$ cat src/rtl/rc4_pkg.sv
// Shared RC4 definitions: KSA state encoding, S-box length and key byte selection.
package rc4_pkg;

  typedef enum logic [3:0] {
    IDLE,
    INIT,
    READ_SI,
    WAIT_SI,
    CALC_J,
    READ_SJ,
    WAIT_SJ,
    WRITE_SJ,
    WRITE_SI,
    INC_I
  } ksa_state_t;

  localparam int S_LEN         = 256;
  localparam int KEY_MAX_BYTES = 32;
  localparam int KEY_MAX_W     = 8 * KEY_MAX_BYTES;

  // Byte 0 is the most-significant byte of a key_bytes-wide key held in the low bits.
  function automatic logic [7:0] key_byte(input logic [KEY_MAX_W-1:0] key,
                                          input int unsigned          key_bytes,
                                          input int unsigned          idx);
    logic [KEY_MAX_W-1:0] sh;
    sh = key >> (8 * (key_bytes - 1 - idx));
    return sh[7:0];
  endfunction

endpackage

$ cat src/rtl/ksa.sv
// RC4 key-scheduling stage: permutes the shared S memory in place using the latched key.
// Define KSA_INIT_EN to fill S with the identity permutation before scheduling.
module ksa
  import rc4_pkg::*;
#(
  parameter int KEY_BYTES = 3
) (
  input  logic                   clk,
  input  logic                   rst_n,
  input  logic                   en,
  output logic                   rdy,
  input  logic [8*KEY_BYTES-1:0] key,
  output logic [7:0]             addr,
  input  logic [7:0]             rddata,
  output logic [7:0]             wrdata,
  output logic                   wren
);

  localparam int KI_W = (KEY_BYTES > 1) ? $clog2(KEY_BYTES) : 1;

  ksa_state_t             state, state_nx;
  logic [7:0]             i_q, j_q, si_q, sj_q;
  logic [8*KEY_BYTES-1:0] key_q;
  logic [KI_W-1:0]        kidx_q;
  logic [7:0]             kb;
  logic                   accept;

  assign accept = (state == IDLE) && en;
  assign kb     = key_byte(KEY_MAX_W'(key_q), KEY_BYTES, 32'(kidx_q));

  always_ff @(posedge clk or negedge rst_n) begin
    if (!rst_n) state <= IDLE;
    else        state <= state_nx;
  end

  always_comb begin
    state_nx = state;
    rdy      = 1'b0;
    addr     = 8'd0;
    wrdata   = 8'd0;
    wren     = 1'b0;
    case (state)
      IDLE: begin
        rdy = 1'b1;
        if (en) begin
`ifdef KSA_INIT_EN
          state_nx = INIT;
`else
          state_nx = READ_SI;
`endif
        end
      end
`ifdef KSA_INIT_EN
      INIT: begin
        addr   = i_q;
        wrdata = i_q;
        wren   = 1'b1;
        if (i_q == 8'd255) state_nx = READ_SI;
      end
`endif
      READ_SI: begin
        addr     = i_q;
        state_nx = WAIT_SI;
      end
      WAIT_SI: begin
        addr     = i_q;
        state_nx = CALC_J;
      end
      CALC_J:  state_nx = READ_SJ;
      READ_SJ: begin
        addr     = j_q;
        state_nx = WAIT_SJ;
      end
      WAIT_SJ: begin
        addr     = j_q;
        state_nx = WRITE_SJ;
      end
      WRITE_SJ: begin
        addr     = j_q;
        wrdata   = si_q;
        wren     = 1'b1;
        state_nx = WRITE_SI;
      end
      // Issued last so that when i==j the location ends up holding its original value.
      WRITE_SI: begin
        addr     = i_q;
        wrdata   = sj_q;
        wren     = 1'b1;
        state_nx = INC_I;
      end
      INC_I:   state_nx = (i_q == 8'd255) ? IDLE : READ_SI;
      default: state_nx = IDLE;
    endcase
  end

  always_ff @(posedge clk or negedge rst_n) begin
    if (!rst_n) begin
      i_q    <= 8'd0;
      j_q    <= 8'd0;
      si_q   <= 8'd0;
      sj_q   <= 8'd0;
      key_q  <= '0;
      kidx_q <= '0;
    end else begin
      if (accept) begin
        key_q  <= key;
        i_q    <= 8'd0;
        j_q    <= 8'd0;
        kidx_q <= '0;
      end
      case (state)
        // The fill counter reuses i; it wraps to 0 exactly as scheduling begins.
        INIT:    i_q  <= i_q + 8'd1;
        WAIT_SI: si_q <= rddata;
        CALC_J:  j_q  <= j_q + si_q + kb;
        WAIT_SJ: sj_q <= rddata;
        INC_I: begin
          if (i_q != 8'd255) begin
            i_q    <= i_q + 8'd1;
            kidx_q <= (kidx_q == KI_W'(KEY_BYTES - 1)) ? '0 : kidx_q + 1'b1;
          end
        end
        default: ;
      endcase
    end
  end

endmodule

$ cat config.mk
export PLATFORM = asap7
export DESIGN_NAME = ksa
export DESIGN_NICKNAME = d
export VERILOG_FILES = /design/src/rtl/rc4_pkg.sv /design/src/rtl/ksa.sv
export SDC_FILE = /design/constraint.sdc
export NUM_CORES = 1
export LEC_CHECK = 0
export CAP_MARGIN = 20
export CORE_MARGIN = 1
export CORE_UTILIZATION = 57
export CORNER = BC
export CTS_CLUSTER_DIAMETER = 30
export DETAILED_ROUTE_END_ITERATION = 12
export DONT_BUFFER_PORTS = 1
export PLACE_DENSITY = 0.79
export SYNTH_ARGS = -nofsm -noshare
export SYNTH_HDL_FRONTEND = slang
export SYNTH_SLANG_ARGS = --single-unit
export TNS_END_PERCENT = 30
$ cat constraint.sdc
# times in ps, capacitances in fF
create_clock -name clk -period 380 [get_ports clk]
set_clock_uncertainty 5 [all_clocks]
set_input_delay 76 -clock clk [delete_from_list [all_inputs] [get_ports clk]]
set_output_delay 76 -clock clk [all_outputs]
set_load 1 [all_outputs]
$ cat asap7_excerpts/config.mk
# Some lines of asap7/config.mk
# The design's config.mk overrides what is set with ?=.
export DONT_USE_CELLS          = *x1p*_ASAP7* *xp*_ASAP7*
export DONT_USE_CELLS          += SDF* ICG*
export MIN_ROUTING_LAYER       ?= M2
export MIN_CLK_ROUTING_LAYER   ?= M4
export MAX_ROUTING_LAYER       ?= M7
$ cat asap7_excerpts/tech.lef
# Some lines of asap7/lef/asap7_tech_1x_201209.lef
LAYER M1
  TYPE ROUTING ;
  DIRECTION VERTICAL ;
  PITCH 0.036 ;
  WIDTH 0.018 ;
END M1
LAYER M2
  TYPE ROUTING ;
  DIRECTION HORIZONTAL ;
  WIDTH 0.018 ;
  PITCH 0.045 0.036 ;
END M2
LAYER M3
  TYPE ROUTING ;
  DIRECTION VERTICAL ;
  PITCH 0.036 ;
  WIDTH 0.018 ;
END M3
LAYER M4
  TYPE ROUTING ;
  DIRECTION HORIZONTAL ;
  PITCH 0.048 ;
  WIDTH 0.024 ;
END M4
LAYER M5
  TYPE ROUTING ;
  DIRECTION VERTICAL ;
  PITCH 0.048 ;
  WIDTH 0.024 ;
END M5
LAYER M6
  TYPE ROUTING ;
  DIRECTION HORIZONTAL ;
  PITCH 0.064 ;
  WIDTH 0.032 ;
END M6
LAYER M7
  TYPE ROUTING ;
  DIRECTION VERTICAL ;
  PITCH 0.064 ;
  WIDTH 0.032 ;
  TYPE ROUTING ;
  DIRECTION VERTICAL ;
END M7
# Some lines of asap7/lef/asap7sc7p5t_28_R_1x_220121a.lef
SITE asap7sc7p5t
  CLASS CORE ;
  SIZE 0.054 BY 0.270 ;
END asap7sc7p5t
$ cat asap7_excerpts/setRC.tcl
# Some lines of asap7/setRC.tcl
# kohm/um and fF/um, for estimates until the routed wires are extracted.
set_layer_rc -layer M2 -resistance 4.62311E-02 -capacitance 1.84542E-01
set_layer_rc -layer M3 -resistance 3.63251E-02 -capacitance 1.53955E-01
set_layer_rc -layer M4 -resistance 2.03083E-02 -capacitance 1.89434E-01
set_layer_rc -layer M5 -resistance 1.93005E-02 -capacitance 1.71593E-01
set_layer_rc -layer M6 -resistance 1.18619E-02 -capacitance 1.76146E-01
set_layer_rc -layer M7 -resistance 1.25311E-02 -capacitance 1.47030E-01
set_wire_rc -signal -resistance 3.23151E-02 -capacitance 1.73323E-01
set_wire_rc -clock -resistance 5.13971E-02 -capacitance 1.44549E-01
$ cat asap7_excerpts/cells.lib
/* Excerpt of the cell library that the flow read, with its values unchanged. It holds, for a
   selection of cell families, the type with the most instances after synthesis (run 1). It also
   covers part of the worst setup path after layout (run 1). Delay tables are given for some arcs of
   that path, cut to the rows and columns near its slews and loads. Of an arc's conditions, only
   those that set its delay on the path are kept. Further tables are examples, with their first few
   index points only. Units and nominal conditions, the same in each file, are given once. Other
   cells, attributes and tables are omitted. */
/* asap7/lib/NLDM/asap7sc7p5t_AO_RVT_FF_nldm_211120.lib.gz */
library (asap7sc7p5t_AO_RVT_FF_nldm_211120) {
  delay_model : table_lookup;
  capacitive_load_unit (1,ff);
  leakage_power_unit : "1pW";
  time_unit : "1ps";
  voltage_unit : "1V";
  nom_temperature : 0;
  nom_voltage : 0.77;
  operating_conditions (PVT_0P77V_0C) {
    process : 1;
    temperature : 0;
    voltage : 0.77;
  }
  lu_table_template (delay_template_7x7_x1) {
    variable_1 : input_net_transition;
    variable_2 : total_output_net_capacitance;
  }
  power_lut_template (power_template_7x7_x1) {
    variable_1 : input_transition_time;
    variable_2 : total_output_net_capacitance;
  }
  cell (AO21x1_ASAP7_75t_R) {
    area : 0.08748;
    leakage_power () {
      value : 82.0151;
    }
    pin (Y) {
      direction : output;
      function : "(A1 * A2) + (B)";
      internal_power () {
        related_pin : "B";
        when : "(!A1 * !A2)";
        rise_power (power_template_7x7_x1) {
          index_1 ("5, 10, 20");
          index_2 ("0.72, 1.44");
          values ( \
            "0.124563, 0.130423", \
            "0.118582, 0.123404", \
            "0.11508, 0.119451" \
          );
        }
      }
    }
    pin (A1) {
      direction : input;
      capacitance : 0.620008;
    }
    pin (A2) {
      direction : input;
      capacitance : 0.634173;
    }
    pin (B) {
      direction : input;
      capacitance : 0.634463;
    }
  }
  cell (AOI211x1_ASAP7_75t_R) {
    area : 0.17496;
    pin (Y) {
      direction : output;
      function : "(!A1 * !B * !C) + (!A2 * !B * !C)";
      timing () {
        related_pin : "B";
        timing_sense : negative_unate;
        timing_type : combinational;
        when : "(!A1 * A2 * !C)";
        cell_rise (delay_template_7x7_x1) {
          index_1 ("5, 10, 20");
          index_2 ("1.44, 2.88");
          values ( \
            "12.1395, 17.6404", \
            "13.2972, 18.8207", \
            "15.5187, 21.1629" \
          );
        }
      }
    }
    pin (A1) {
      direction : input;
      capacitance : 0.91577;
    }
    pin (A2) {
      direction : input;
      capacitance : 0.997;
    }
    pin (B) {
      direction : input;
      capacitance : 0.975073;
    }
    pin (C) {
      direction : input;
      capacitance : 1.05968;
    }
  }
}
/* asap7/lib/NLDM/asap7sc7p5t_INVBUF_RVT_FF_nldm_220122.lib.gz */
library (asap7sc7p5t_INVBUF_RVT_FF_nldm_211120) {
  lu_table_template (delay_template_7x7_x1) {
    variable_1 : input_net_transition;
    variable_2 : total_output_net_capacitance;
  }
  cell (BUFx2_ASAP7_75t_R) {
    area : 0.0729;
    leakage_power () {
      value : 86.9786;
    }
    pin (Y) {
      direction : output;
      function : "A";
    }
    pin (A) {
      direction : input;
      capacitance : 0.577042;
    }
  }
  cell (INVx1_ASAP7_75t_R) {
    area : 0.04374;
    leakage_power () {
      value : 32.6162;
    }
    pin (Y) {
      direction : output;
      function : "!A";
      timing () {
        related_pin : "A";
        timing_sense : negative_unate;
        timing_type : combinational;
        cell_fall (delay_template_7x7_x1) {
          index_1 ("40, 80");
          index_2 ("1.44, 2.88, 5.76");
          values ( \
            "13.0167, 18.6943, 27.2499", \
            "16.525, 24.021, 35.6269" \
          );
        }
      }
    }
    pin (A) {
      direction : input;
      capacitance : 0.683716;
    }
  }
}
/* asap7/lib/NLDM/asap7sc7p5t_OA_RVT_FF_nldm_211120.lib.gz */
library (asap7sc7p5t_OA_RVT_FF_nldm_211120) {
  lu_table_template (delay_template_7x7_x1) {
    variable_1 : input_net_transition;
    variable_2 : total_output_net_capacitance;
  }
  cell (OA211x2_ASAP7_75t_R) {
    area : 0.11664;
    pin (Y) {
      direction : output;
      function : "(A1 * B * C) + (A2 * B * C)";
      timing () {
        related_pin : "A1";
        timing_sense : positive_unate;
        timing_type : combinational;
        cell_rise (delay_template_7x7_x1) {
          index_1 ("10, 20");
          index_2 ("1.44, 2.88");
          values ( \
            "20.7787, 23.5675", \
            "23.5121, 26.3686" \
          );
        }
      }
    }
    pin (A1) {
      direction : input;
      capacitance : 0.541166;
    }
    pin (A2) {
      direction : input;
      capacitance : 0.570419;
    }
    pin (B) {
      direction : input;
      capacitance : 0.437017;
    }
    pin (C) {
      direction : input;
      capacitance : 0.447261;
    }
  }
}
/* asap7/lib/NLDM/asap7sc7p5t_SIMPLE_RVT_FF_nldm_211120.lib.gz */
library (asap7sc7p5t_SIMPLE_RVT_FF_nldm_250407) {
  lu_table_template (delay_template_7x7) {
    variable_1 : input_net_transition;
    variable_2 : total_output_net_capacitance;
  }
  cell (AND3x1_ASAP7_75t_R) {
    area : 0.08748;
    pin (Y) {
      direction : output;
      function : "(A * B * C)";
      timing () {
        related_pin : "A";
        timing_sense : positive_unate;
        timing_type : combinational;
        cell_rise (delay_template_7x7) {
          index_1 ("20, 40");
          index_2 ("0.72, 1.44, 2.88");
          values ( \
            "19.8466, 22.4517, 26.9087", \
            "23.2598, 25.891, 30.4629" \
          );
        }
      }
    }
    pin (A) {
      direction : input;
      capacitance : 0.653322;
    }
    pin (B) {
      direction : input;
      capacitance : 0.612447;
    }
    pin (C) {
      direction : input;
      capacitance : 0.645417;
    }
  }
}
/* asap7/lib/NLDM/asap7sc7p5t_SEQ_RVT_FF_nldm_220123.lib */
library (asap7sc7p5t_SEQ_RVT_FF_nldm_220123) {
  power_lut_template (passive_power_template_7x1) {
    variable_1 : input_transition_time;
  }
  cell (DFFASRHQNx1_ASAP7_75t_R) {
    area : 0.37908;
    leakage_power () {
      value : 190.671;
    }
    pin (QN) {
      direction : output;
      function : "IQN";
    }
    pin (CLK) {
      direction : input;
      capacitance : 0.503152;
      internal_power () {
        when : "(!D * !RESETN * !SETN * !QN)";
        rise_power (passive_power_template_7x1) {
          index_1 ("5, 10, 20");
          values ( \
            "0.3345, 0.32966, 0.324972" \
          );
        }
      }
    }
    pin (D) {
      direction : input;
      capacitance : 0.623429;
    }
    pin (RESETN) {
      direction : input;
      capacitance : 0.802909;
    }
    pin (SETN) {
      direction : input;
      capacitance : 1.16446;
    }
    ff (IQN,IQNN) {
      clear : "!SETN";
      clocked_on : "CLK";
      next_state : "!D";
      preset : "!RESETN";
    }
  }
}
## Cells and area after synthesis (run 1), for the excerpt's cell types

Instances and area:

| library cell | count | total area (um^2) |
|---|---|---|
| DFFASRHQNx1 | 62 | 23.503 |
| AO21x1 | 49 | 4.287 |
| INVx1 | 45 | 1.968 |
| BUFx2 | 24 | 1.750 |
| AND3x1 | 22 | 1.925 |
| OA211x2 | 12 | 1.400 |
| AOI211x1 | 1 | 0.175 |
| types not in the excerpt (25) | 163 | 18.240 |
| total | 378 | 53.246 |

## Cell delays on the worst setup path of the routed design (run 1)

Loads are pin plus wire capacitance. Wire resistance can move a delay away from a plain table lookup.

| start of the path | value |
|---|---|
| path type | register -> register |
| launch clock arrival | 44.8 ps |

Arcs:

| library cell | arc | edges | wire delay to the input (ps) | slew at the input (ps) | load capacitance (fF) | cell delay (ps) |
|---|---|---|---|---|---|---|
| DFFASRHQNx1 | CLK to QN | rise to rise | 0.0 | 22.9 | 6.73 | 63.3 |
| INVx1 | A to Y | rise to fall | 0.5 | 50.7 | 2.20 | 17.1 |
| AND2x2 | A to Y | fall to fall | 0.1 | 22.3 | 5.55 | 26.1 |
| AO21x1 | A2 to Y | fall to fall | 0.3 | 18.4 | 1.89 | 20.4 |
| FAx1 | CI to CON | fall to rise | 0.2 | 13.2 | 2.10 | 23.2 |
| FAx1 | CON to SN | rise to fall | 0.0 | 39.2 | 0.77 | 14.0 |
| INVx1 | A to Y | fall to rise | 0.1 | 21.8 | 1.88 | 13.3 |
| NAND2x1 | A to Y | rise to fall | 0.1 | 16.8 | 2.62 | 11.7 |
| INVx1 | A to Y | fall to rise | 0.2 | 22.3 | 1.70 | 12.8 |
| FAx1 | CI to CON | rise to fall | 0.1 | 15.9 | 2.63 | 22.1 |
| MAJx2 | B to Y | fall to fall | 0.2 | 35.0 | 1.98 | 29.8 |
| OA21x2 | A2 to Y | fall to fall | 0.2 | 12.1 | 1.08 | 18.3 |
| AOI211x1 | B to Y | fall to rise | 0.1 | 7.1 | 2.12 | 15.1 |
| AND3x1 | A to Y | rise to rise | 0.2 | 28.0 | 1.70 | 24.6 |
| OA211x2 | A1 to Y | rise to rise | 0.1 | 15.2 | 0.59 | 20.5 |
| AO221x1 | C to Y | rise to rise | 0.0 | 8.2 | 0.75 | 14.6 |

| at the end point | value |
|---|---|
| arrival | 394.2 ps |
| required time | 406.3 ps |
| slack | 12.1 ps |

==> results.py, run 1 <==
metrics = {
    "detailed_routing": {
        "avgRoutedWirePerCell_um": 1.932,
        "drc": 0,
        "viasPerCell": 7.173,
        "drt_wl_total_um": 970,
        "ant_nets": 0,
        "dr.first_iter.drc_count": 112,
        "first_pass_iters": 4,
        "num_vias": 3601,
    },
    "cts": {
        "ctsResizeCount": 0,
        "cts_tree": "built",
        "postCtsSetupRepairBufs": 0,
        "clk_pin_slew_ps": 23,
        "root_buffer": "BUFx2",
        "cts_hold_buffers": 0,
        "cts_buffers": 9,
        "htree_levels": 3,
        "clock_path_buffers": 2,
        "clk_latency_ps": 45,
        "clkSinkCount": 62,
    },
    "layout": {
        "ff_latch_area_um2": 23.50,
        "area_growth_pct": 8.133,
        "drive_gt1_frac": 0.1829,
        "multi_input_area_um2": 25.63,
        "fill_cells": 490,
        "fin_nets": 472,
        "antenna_cells": 0,
    },
    "pwr": {
        "power_density_nw_per_um2": 30300,
        "ir_drop_mv": 9.290,
        "power.leakage_nw": 26.09,
        "power_mw": 1.745,
    },
    "floorplan": {
        "die_w_um": 11.67,
        "rows": 35,
        "die_h_um": 11.67,
        "core_area_um2": 90.83,
        "start_util": 0.5862,
        "ioPinCount": 53,
        "die-area_um2": 136.1,
    },
    "sta": {
        "setup_tns_ps": 0,
        "fmax_mhz": 2718,
        "fin_crit_ps": 367.9,
        "relSlewSlack": 0.6809,
        "tightest_slew_ps": 102.1,
        "min_period_over_period": 0.9683,
        "finalWorstSetupSlack_ps": 12.05,
        "setup_viol": 0,
        "slew_violations": 0,
        "rsz0062_at_grt": "false",
        "finalHoldViolations": 0,
    },
    "logic_synthesis": {
        "synth_top_flop_cell": "DFFASRHQNx1",
        "syn_inst": 378,
        "yosys_register_bits": 62,
        "yosysWarningCount": 1,
        "syn-cell-area_um2": 53.25,
        "yosysTopAreaCell": "DFFASRHQNx1",
        "ys_async_sr_fraction": 1.000,
        "seq_area_frac_synth": 0.4414,
        "syn_avg_cell_area_um2": 0.1409,
        "synthTopCellsByArea": "DFFASRHQNx1 44%, AO21x1 8.1%, OAI22x1 4.7%, NAND2x1 3.8%, INVx1 3.7%",
        "yosysMostFrequentCell": "DFFASRHQNx1",
        "post_synth_num_cell_types": 32,
        "synth_top_area_frac": 0.4414,
        "synth_common_cells": "62 x DFFASRHQNx1, 49 x AO21x1, 45 x INVx1, 24 x BUFx2, 23 x NAND2x1",
    },
    "setup_path": {
        "cpMaxStageDelayCell": "DFFASRHQNx1",
        "worst-path-buf-inv": 3,
        "crit_path_frequent_cell": "INVx1",
        "critPathCaptureType": "flop",
        "slowest_delay_ps": 63,
        "rr_startpoint": "kidx_q[1]$_DFF_PN0_",
        "crit_arrival_ps": 394,
        "required_ps": 406,
        "crit_family": "adder cells",
        "reg2reg_to": "j_q[7]$_DFFE_PN0P_",
        "worstRegToRegCells": 14,
        "cp-start-kind": "flop",
        "path_class": "flop to flop",
        "reg2reg_slack_ps": 12,
        "cp_max_fo": 11,
        "crit_chain": "INVx1 -> AND2x2 -> AO21x1 -> FAx1 -> INVx1 -> NAND2x1 -> INVx1 -> FAx1 -> MAJx2 -> OA21x2 -> AOI211x1 -> AND3x1 -> OA211x2 -> AO221x1",
    },
    "grt": {
        "grt_start_max_net_pins": 63,
        "grt_use_total": 0.09074,
        "overflow": 0,
        "grt_pass1_wl_um": 1581,
        "grt_pass1_vias": 3304,
    },
    "flow_run": {
        "drv_cap": 0,
    },
    "min_path": {
        "hp-class": "input port to asynchronous set/reset pin",
    },
    "placed_design": {
        "place_worst_setup_slack_ps": 19.37,
        "place.gp.congestion": 0.5496,
        "dpl.hpwl_um": 738.6,
        "port_buffers": 0,
    },
    "outcome": {
        "run_status": "finished, final reports clean",
    },
}
-- worst reg2reg max path: stages (launching register included) --
cell and delay [ps]:
DFFASRHQNx1 63, INVx1 18, AND2x2 26, AO21x1 21
FAx1 37, INVx1 13, NAND2x1 12, INVx1 13
FAx1 22, MAJx2 30, OA21x2 18, AOI211x1 15
AND3x1 25, OA211x2 21, AO221x1 15
-- where the power goes --
group,switching [mW],internal (mW)
clock network,0.0827,0.0629
logic,0.527,0.558
registers,0.123,0.390
-- cells in the final DEF (no fill, tap or decap), drive strengths merged, types with 14 or more instances in the layout --
master / n
AND3: 23
INV: 47
NAND2: 23
NOR2: 22
DFFASRHQN: 62
OAI21: 14
TIEHI: 62
OA21: 17
BUF: 18
OAI22: 17
OR3: 16
AO21: 50
-- worst max-delay path by stage --
stage / endpoint / depth (start not counted) / slack [ps] / start
after floorplan: j_q[7]$_DFFE_PN0P_ / 15 / 12 / kidx_q[0]$_DFF_PN0_
after global placement: j_q[7]$_DFFE_PN0P_ / 14 / 28 / kidx_q[1]$_DFF_PN0_
after detailed placement: j_q[7]$_DFFE_PN0P_ / 14 / 19 / kidx_q[1]$_DFF_PN0_
after CTS: j_q[7]$_DFFE_PN0P_ / 14 / 15 / kidx_q[1]$_DFF_PN0_
after global routing: j_q[7]$_DFFE_PN0P_ / 14 / 0.8 / kidx_q[1]$_DFF_PN0_
final: j_q[7]$_DFFE_PN0P_ / 14 / 12 / kidx_q[1]$_DFF_PN0_
-- cells by family after synthesis --
kind of cell	synth area share
XOR/XNOR	0.02711
adder cells (fa/ha/maj)	0.03560
AND/OR/NAND/NOR	0.1733
flip-flops	0.4414
buffers and inverters	0.07640
AO/OA/AOI/OAI	0.2453
other	0.0008215
-- area by class of cell --
cell class	instances	area share
clock inverters	1	0.001266
multi-input cells	243	0.4452
repair buffers	5	0.007597
clock buffers	13	0.02001
well taps	70	0.03545
tie cells	62	0.04710
inverters	46	0.03520
flip-flops and latches	62	0.4082
-- layer usage --
layer | up-vias | track usage | share of wire | wire (um)
M7 | - | 0 | 0 | 0
M6 | 0 | 0 | 0 | 0
M5 | 0 | 0.02663 | 0.037 | 36
M4 | 50 | 0.03902 | 0.14 | 133
M3 | 255 | 0.1762 | 0.48 | 469
M2 | 1992 | 0.2052 | 0.34 | 331
M1 | 1304 | - | - | -
-- registers in the layout, summed over array words and instances, names as in the netlist --
register,cells
key_q,24
i_q,8
j_q,8
si_q,8
sj_q,8
state,4
kidx_q,2
-- metrics by stage --
| stage | area (um^2) | utilization | instances | hold WS (ps) |
|---|---|---|---|---|
| finish | 57.58 | 0.6339 | 502 | 5.749 |
| global placement | 56.35 | 0.6204 | 488 | 43.19 |
| CTS | 57.58 | 0.6339 | 502 | 4.908 |
| global route | 57.58 | 0.6339 | 502 | 2.276 |
| detailed placement | 56.35 | 0.6204 | 488 | 43.44 |
| floorplan | 55.91 | - | 439 | 41.18 |
Note: power is estimated with default switching activity, not from simulation.
==> run 2: changes to the inputs <==
--- a/config.mk
+++ b/config.mk
@@ -6,8 +6,10 @@
 export NUM_CORES = 1
 export LEC_CHECK = 0
 export CAP_MARGIN = 20
+export CELL_PAD_IN_SITES_DETAIL_PLACEMENT = 0
+export CELL_PAD_IN_SITES_GLOBAL_PLACEMENT = 1
 export CORE_MARGIN = 1
-export CORE_UTILIZATION = 57
+export CORE_UTILIZATION = 46
 export CORNER = BC
 export CTS_CLUSTER_DIAMETER = 30
 export DETAILED_ROUTE_END_ITERATION = 12
==> results.py, run 2 (synthesized netlist as in run 1, its figures left out) <==
metrics = {
    "cts": {
        "root_buffer": "BUFx4",
        "ctsResizeCount": 0,
        "cts_buffers": 9,
        "cts_hold_buffers": 0,
        "postCtsSetupRepairBufs": 0,
        "clk_pin_slew_ps": 17,
        "clk_latency_ps": 47,
        "clock_path_buffers": 2,
        "cts_tree": "built",
        "clkSinkCount": 62,
        "htree_levels": 3,
    },
    "pwr": {
        "power_mw": 1.792,
        "power_density_nw_per_um2": 30740,
        "ir_drop_mv": 8.222,
        "netSwitchingPower_mw": 0.7457,
        "netSwitchingFraction": 0.4160,
        "seqPwrFrac": 0.287,
        "p_clk_frac": 0.111,
        "p_int_mw": 1.047,
        "power_frac_comb": 0.602,
        "power.leakage_nw": 26.66,
    },
    "sta": {
        "finalHoldViolations": 0,
        "fmax_mhz": 2767,
        "rsz0062_at_grt": "false",
        "tightest_slew_ps": 113.0,
        "relSlewSlack": 0.6469,
        "setup_viol": 0,
        "setup_tns_ps": 0,
        "min_period_over_period": 0.9511,
        "fin_crit_ps": 361.4,
        "slew_violations": 0,
    },
    "placed_design": {
        "port_buffers": 0,
        "dpl.hpwl_um": 765.1,
        "place.gp.congestion": 0.5518,
    },
    "grt": {
        "grt_pass1_vias": 3303,
        "grt_start_max_net_pins": 63,
        "grt_use_total": 0.07901,
        "overflow": 0,
        "grt_pass1_wl_um": 1644,
    },
    "layout": {
        "antenna_cells": 0,
        "fin_nets": 470,
        "mostFrequentLayoutCells": "62 x DFFASRHQNx1, 62 x TIEHIx1, 49 x AO21x1",
        "area_growth_pct": 9.502,
        "drive_gt1_frac": 0.1829,
        "largest_register_ffs": 24,
        "top_register": "key_q",
    },
    "setup_path": {
        "cp_max_fo": 11,
        "path_class": "flop to flop",
        "crit_arrival_ps": 391,
        "crit_family": "compound AO/OA/AOI/OAI gates",
        "worst-path-buf-inv": 1,
        "crit_chain": "INVx1 -> AND2x2 -> AO21x1 -> FAx1 -> OA222x2 -> OA21x2 -> AOI211x1 -> AND3x1 -> OA211x2 -> AO221x1",
        "cp-start-kind": "flop",
        "required_ps": 409,
        "cpMaxStageDelayCell": "FAx1",
        "critPathCaptureType": "flop",
        "slowest_delay_ps": 86,
        "reg2reg_slack_ps": 19,
    },
    "detailed_routing": {
        "num_vias": 3555,
        "ant_nets": 0,
        "dr.first_iter.drc_count": 98,
        "drt_wl_total_um": 1017,
        "drc": 0,
        "viasPerCell": 6.971,
        "avgRoutedWirePerCell_um": 1.994,
        "first_pass_iters": 4,
    },
    "floorplan": {
        "die-area_um2": 162.8,
        "ioPinCount": 53,
        "die_h_um": 12.76,
        "die_w_um": 12.76,
        "core_area_um2": 112.6,
        "start_util": 0.4729,
        "rows": 39,
    },
    "min_path": {
        "hp-class": "input port to asynchronous set/reset pin",
    },
    "outcome": {
        "run_status": "finished, final reports clean",
    },
    "flow_run": {
        "drv_cap": 0,
    },
}
run 2: cell types whose count changed in the layout (fill, tap and decap cells not counted):
| cell | change |
|---|---|
| INVx3 | +1 |
| INVx4 | +1 |
| BUFx3 | -3 |
| INVx5 | +1 |
| BUFx4 | +9 |
| BUFx6f | +1 |
| BUFx12 | +1 |
| BUFx2 | -11 |
run 2: cell type report:
cell class / instances / area [um^2]
fill: 586 / 54.28
multi-input combinational: 243 / 25.63
sequential: 62 / 23.50
tie: 62 / 2.712
tap: 78 / 2.274
inverter: 46 / 2.027
clock buffer: 12 / 1.502
clock inverter: 4 / 0.3353
timing repair buffer: 3 / 0.3208
run 2: per-layer routing:
metal  track usage  vias up  wire [um]
M1               -     1302          -
M2          0.1832     2032        396
M3          0.1474      181        489
M4         0.03158       40         93
M5         0.02960        0         39
M6               0        0          0
M7               0        -          0
run 2: power by group through the flow:
stage | clock network, mW | logic [mW] | registers, mW
floorplan | 0 | 1.06 | 0.475
detailed placement | 0 | 1.08 | 0.520
CTS | 0.202 | 1.08 | 0.514
global route | 0.210 | 1.13 | 0.522
global placement | 0 | 1.07 | 0.519
finish | 0.200 | 1.08 | 0.514
run 2: per-stage QoR:
stage / setup WS (ps) / instances / area (um^2) / hold WS (ps) / util
2_1_floorplan: 12.20 / 439 / 55.91 / 41.18 / -
3_3_place_gp: 25.27 / 494 / 56.47 / 43.18 / 0.5016
3_5_place_dp: 19.08 / 494 / 56.47 / 43.07 / 0.5016
4_1_cts: 17.95 / 510 / 58.31 / 3.999 / 0.5179
5_1_grt: 1.739 / 510 / 58.31 / 2.206 / 0.5179
6_report: 18.59 / 510 / 58.31 / 4.411 / 0.5179
run 2: worst paths after layout:
check | from | endpoint | cells after the start
max in group asynchronous | rst_n | i_q[3]$_DFF_PN0_ | 0
max | kidx_q[1]$_DFF_PN0_ | j_q[7]$_DFFE_PN0P_ | 10
min in group clk | key[19] | key_q[19]$_DFFE_PN0P_ | 1
max reg2reg | kidx_q[1]$_DFF_PN0_ | j_q[7]$_DFFE_PN0P_ | 10
min reg2reg | key_q[1]$_DFFE_PN0P_ | key_q[1]$_DFFE_PN0P_ | 2
min | rst_n | key_q[20]$_DFFE_PN0P_ | 0
==> run 3: changes to the inputs <==
--- a/config.mk
+++ b/config.mk
@@ -14,7 +14,7 @@
 export CTS_CLUSTER_DIAMETER = 30
 export DETAILED_ROUTE_END_ITERATION = 12
 export DONT_BUFFER_PORTS = 1
-export PLACE_DENSITY = 0.79
+export PLACE_DENSITY_LB_ADDON = 0.12
 export SYNTH_ARGS = -nofsm -noshare
 export SYNTH_HDL_FRONTEND = slang
 export SYNTH_SLANG_ARGS = --single-unit
==> results.py, run 3 (synthesized netlist as in run 1, its figures left out) <==
metrics = {
    "grt": {
        "overflow": 0,
        "grt_pass1_wl_um": 1671,
        "grt_start_max_net_pins": 63,
        "grt_pass1_vias": 3250,
        "grt_use_total": 0.08225,
    },
    "pwr": {
        "power_frac_comb": 0.610,
        "seqPwrFrac": 0.289,
        "netSwitchingFraction": 0.4152,
        "p_clk_frac": 0.101,
        "ir_drop_mv": 10.30,
        "power_density_nw_per_um2": 30480,
        "power_mw": 1.785,
        "p_int_mw": 1.044,
        "netSwitchingPower_mw": 0.7413,
        "power.leakage_nw": 27.03,
    },
    "cts": {
        "clock_path_buffers": 2,
        "ctsResizeCount": 0,
        "clk_latency_ps": 46,
        "postCtsSetupRepairBufs": 0,
        "root_buffer": "BUFx4",
        "cts_hold_buffers": 0,
        "htree_levels": 3,
        "clk_pin_slew_ps": 15,
        "clkSinkCount": 62,
        "cts_tree": "built",
        "cts_buffers": 9,
    },
    "sta": {
        "setup_tns_ps": 0,
        "tightest_slew_ps": 106.2,
        "fmax_mhz": 2773,
        "slew_violations": 0,
        "fin_crit_ps": 360.7,
        "finalWorstSetupSlack_ps": 19.32,
        "rsz0062_at_grt": "false",
        "finalHoldViolations": 0,
        "fin_hold_ws_ps": 5.426,
        "relSlewSlack": 0.6681,
        "setup_viol": 0,
        "min_period_over_period": 0.9492,
    },
    "floorplan": {
        "core_area_um2": 112.6,
        "die_h_um": 12.76,
        "ioPinCount": 53,
        "die_w_um": 12.76,
        "die-area_um2": 162.8,
        "start_util": 0.4729,
        "rows": 39,
    },
    "layout": {
        "area_growth_pct": 9.995,
        "fill_cells": 625,
        "stdcell_count": 516,
        "fin_nets": 476,
        "fin_area_um2": 58.57,
        "drive_gt1_frac": 0.1941,
        "final_core_util": 0.5202,
        "antenna_cells": 0,
        "top_register": "key_q",
        "largest_register_ffs": 24,
        "mostFrequentLayoutCells": "62 x DFFASRHQNx1, 62 x TIEHIx1, 49 x AO21x1",
    },
    "flow_run": {
        "drv_cap": 0,
    },
    "min_path": {
        "hp-class": "input port to asynchronous set/reset pin",
    },
    "setup_path": {
        "required_ps": 406,
        "rr_startpoint": "kidx_q[1]$_DFF_PN0_",
        "reg2reg_slack_ps": 19,
        "path_class": "flop to flop",
        "reg2reg_to": "j_q[7]$_DFFE_PN0P_",
        "worstRegToRegCells": 14,
        "cp-start-kind": "flop",
        "cp_max_fo": 8,
        "crit_arrival_ps": 387,
        "critPathCaptureType": "flop",
    },
    "detailed_routing": {
        "dr_wl_m3_um": 479,
        "first_pass_iters": 4,
        "avgRoutedWirePerCell_um": 2.021,
        "dr.first_iter.drc_count": 123,
        "ant_nets": 0,
        "num_vias": 3557,
        "drc": 0,
        "wl_m2_um": 427,
        "m4WireLength_um": 90,
        "drt_wl_total_um": 1043,
        "viasPerCell": 6.893,
    },
    "placed_design": {
        "placed_area_um2": 56.67,
        "place.gp.congestion": 0.5537,
        "place_worst_setup_slack_ps": 19.97,
        "dp.cells": 497,
        "port_buffers": 0,
        "dpl.hpwl_um": 773.3,
    },
    "outcome": {
        "run_status": "finished, final reports clean",
    },
}
[run 3: worst max path at each step]
stage	from	cells past startpoint	end
final	kidx_q[1]$_DFF_PN0_	14	j_q[7]$_DFFE_PN0P_
after global routing	kidx_q[1]$_DFF_PN0_	14	j_q[7]$_DFFE_PN0P_
after CTS	kidx_q[1]$_DFF_PN0_	14	j_q[7]$_DFFE_PN0P_
after detailed placement	kidx_q[1]$_DFF_PN0_	14	j_q[7]$_DFFE_PN0P_
after global placement	kidx_q[1]$_DFF_PN0_	14	j_q[7]$_DFFE_PN0P_
after floorplan	kidx_q[0]$_DFF_PN0_	15	j_q[7]$_DFFE_PN0P_
[run 3: per-layer routing]
metal | track usage | share of wire | up-vias
M3 | 0.1456 | 0.46 | 180
M2 | 0.1978 | 0.41 | 2021
M7 | 0 | 0 | -
M5 | 0.03511 | 0.043 | 0
M6 | 0 | 0 | 0
M4 | 0.03158 | 0.086 | 42
M1 | - | - | 1314
[run 3: cell type report]
cell class,instances,area [um^2],share of cell area
tie cells,62,2.712,0.04630
flip-flops and latches,62,23.50,0.4013
repair buffers,9,0.7873,0.01344
well taps,78,2.274,0.03883
inverters,46,2.027,0.03460
clock buffers,13,1.414,0.02415
multi-input cells,243,25.63,0.4376
clock inverters,3,0.2187,0.003734
[run 3: power by group through the flow]
stage / registers, mW / clock network, mW / logic, mW
final: 0.516 / 0.180 / 1.09
after global routing: 0.525 / 0.193 / 1.14
after CTS: 0.517 / 0.183 / 1.09
after detailed placement: 0.522 / 0 / 1.09
after global placement: 0.521 / 0 / 1.08
after floorplan: 0.475 / 0 / 1.06
[run 3: critical path, cell delays in order (launching register included)]
cell and delay [ps]:
DFFASRHQNx1 58, INVx1 16, AND2x2 26, AO21x1 20, FAx1 37, INVx1 13
NAND2x1 12, INVx1 13, FAx1 22, MAJx2 29, OA21x2 18, AOI211x1 15
AND3x1 24, OA211x2 21, AO221x1 15
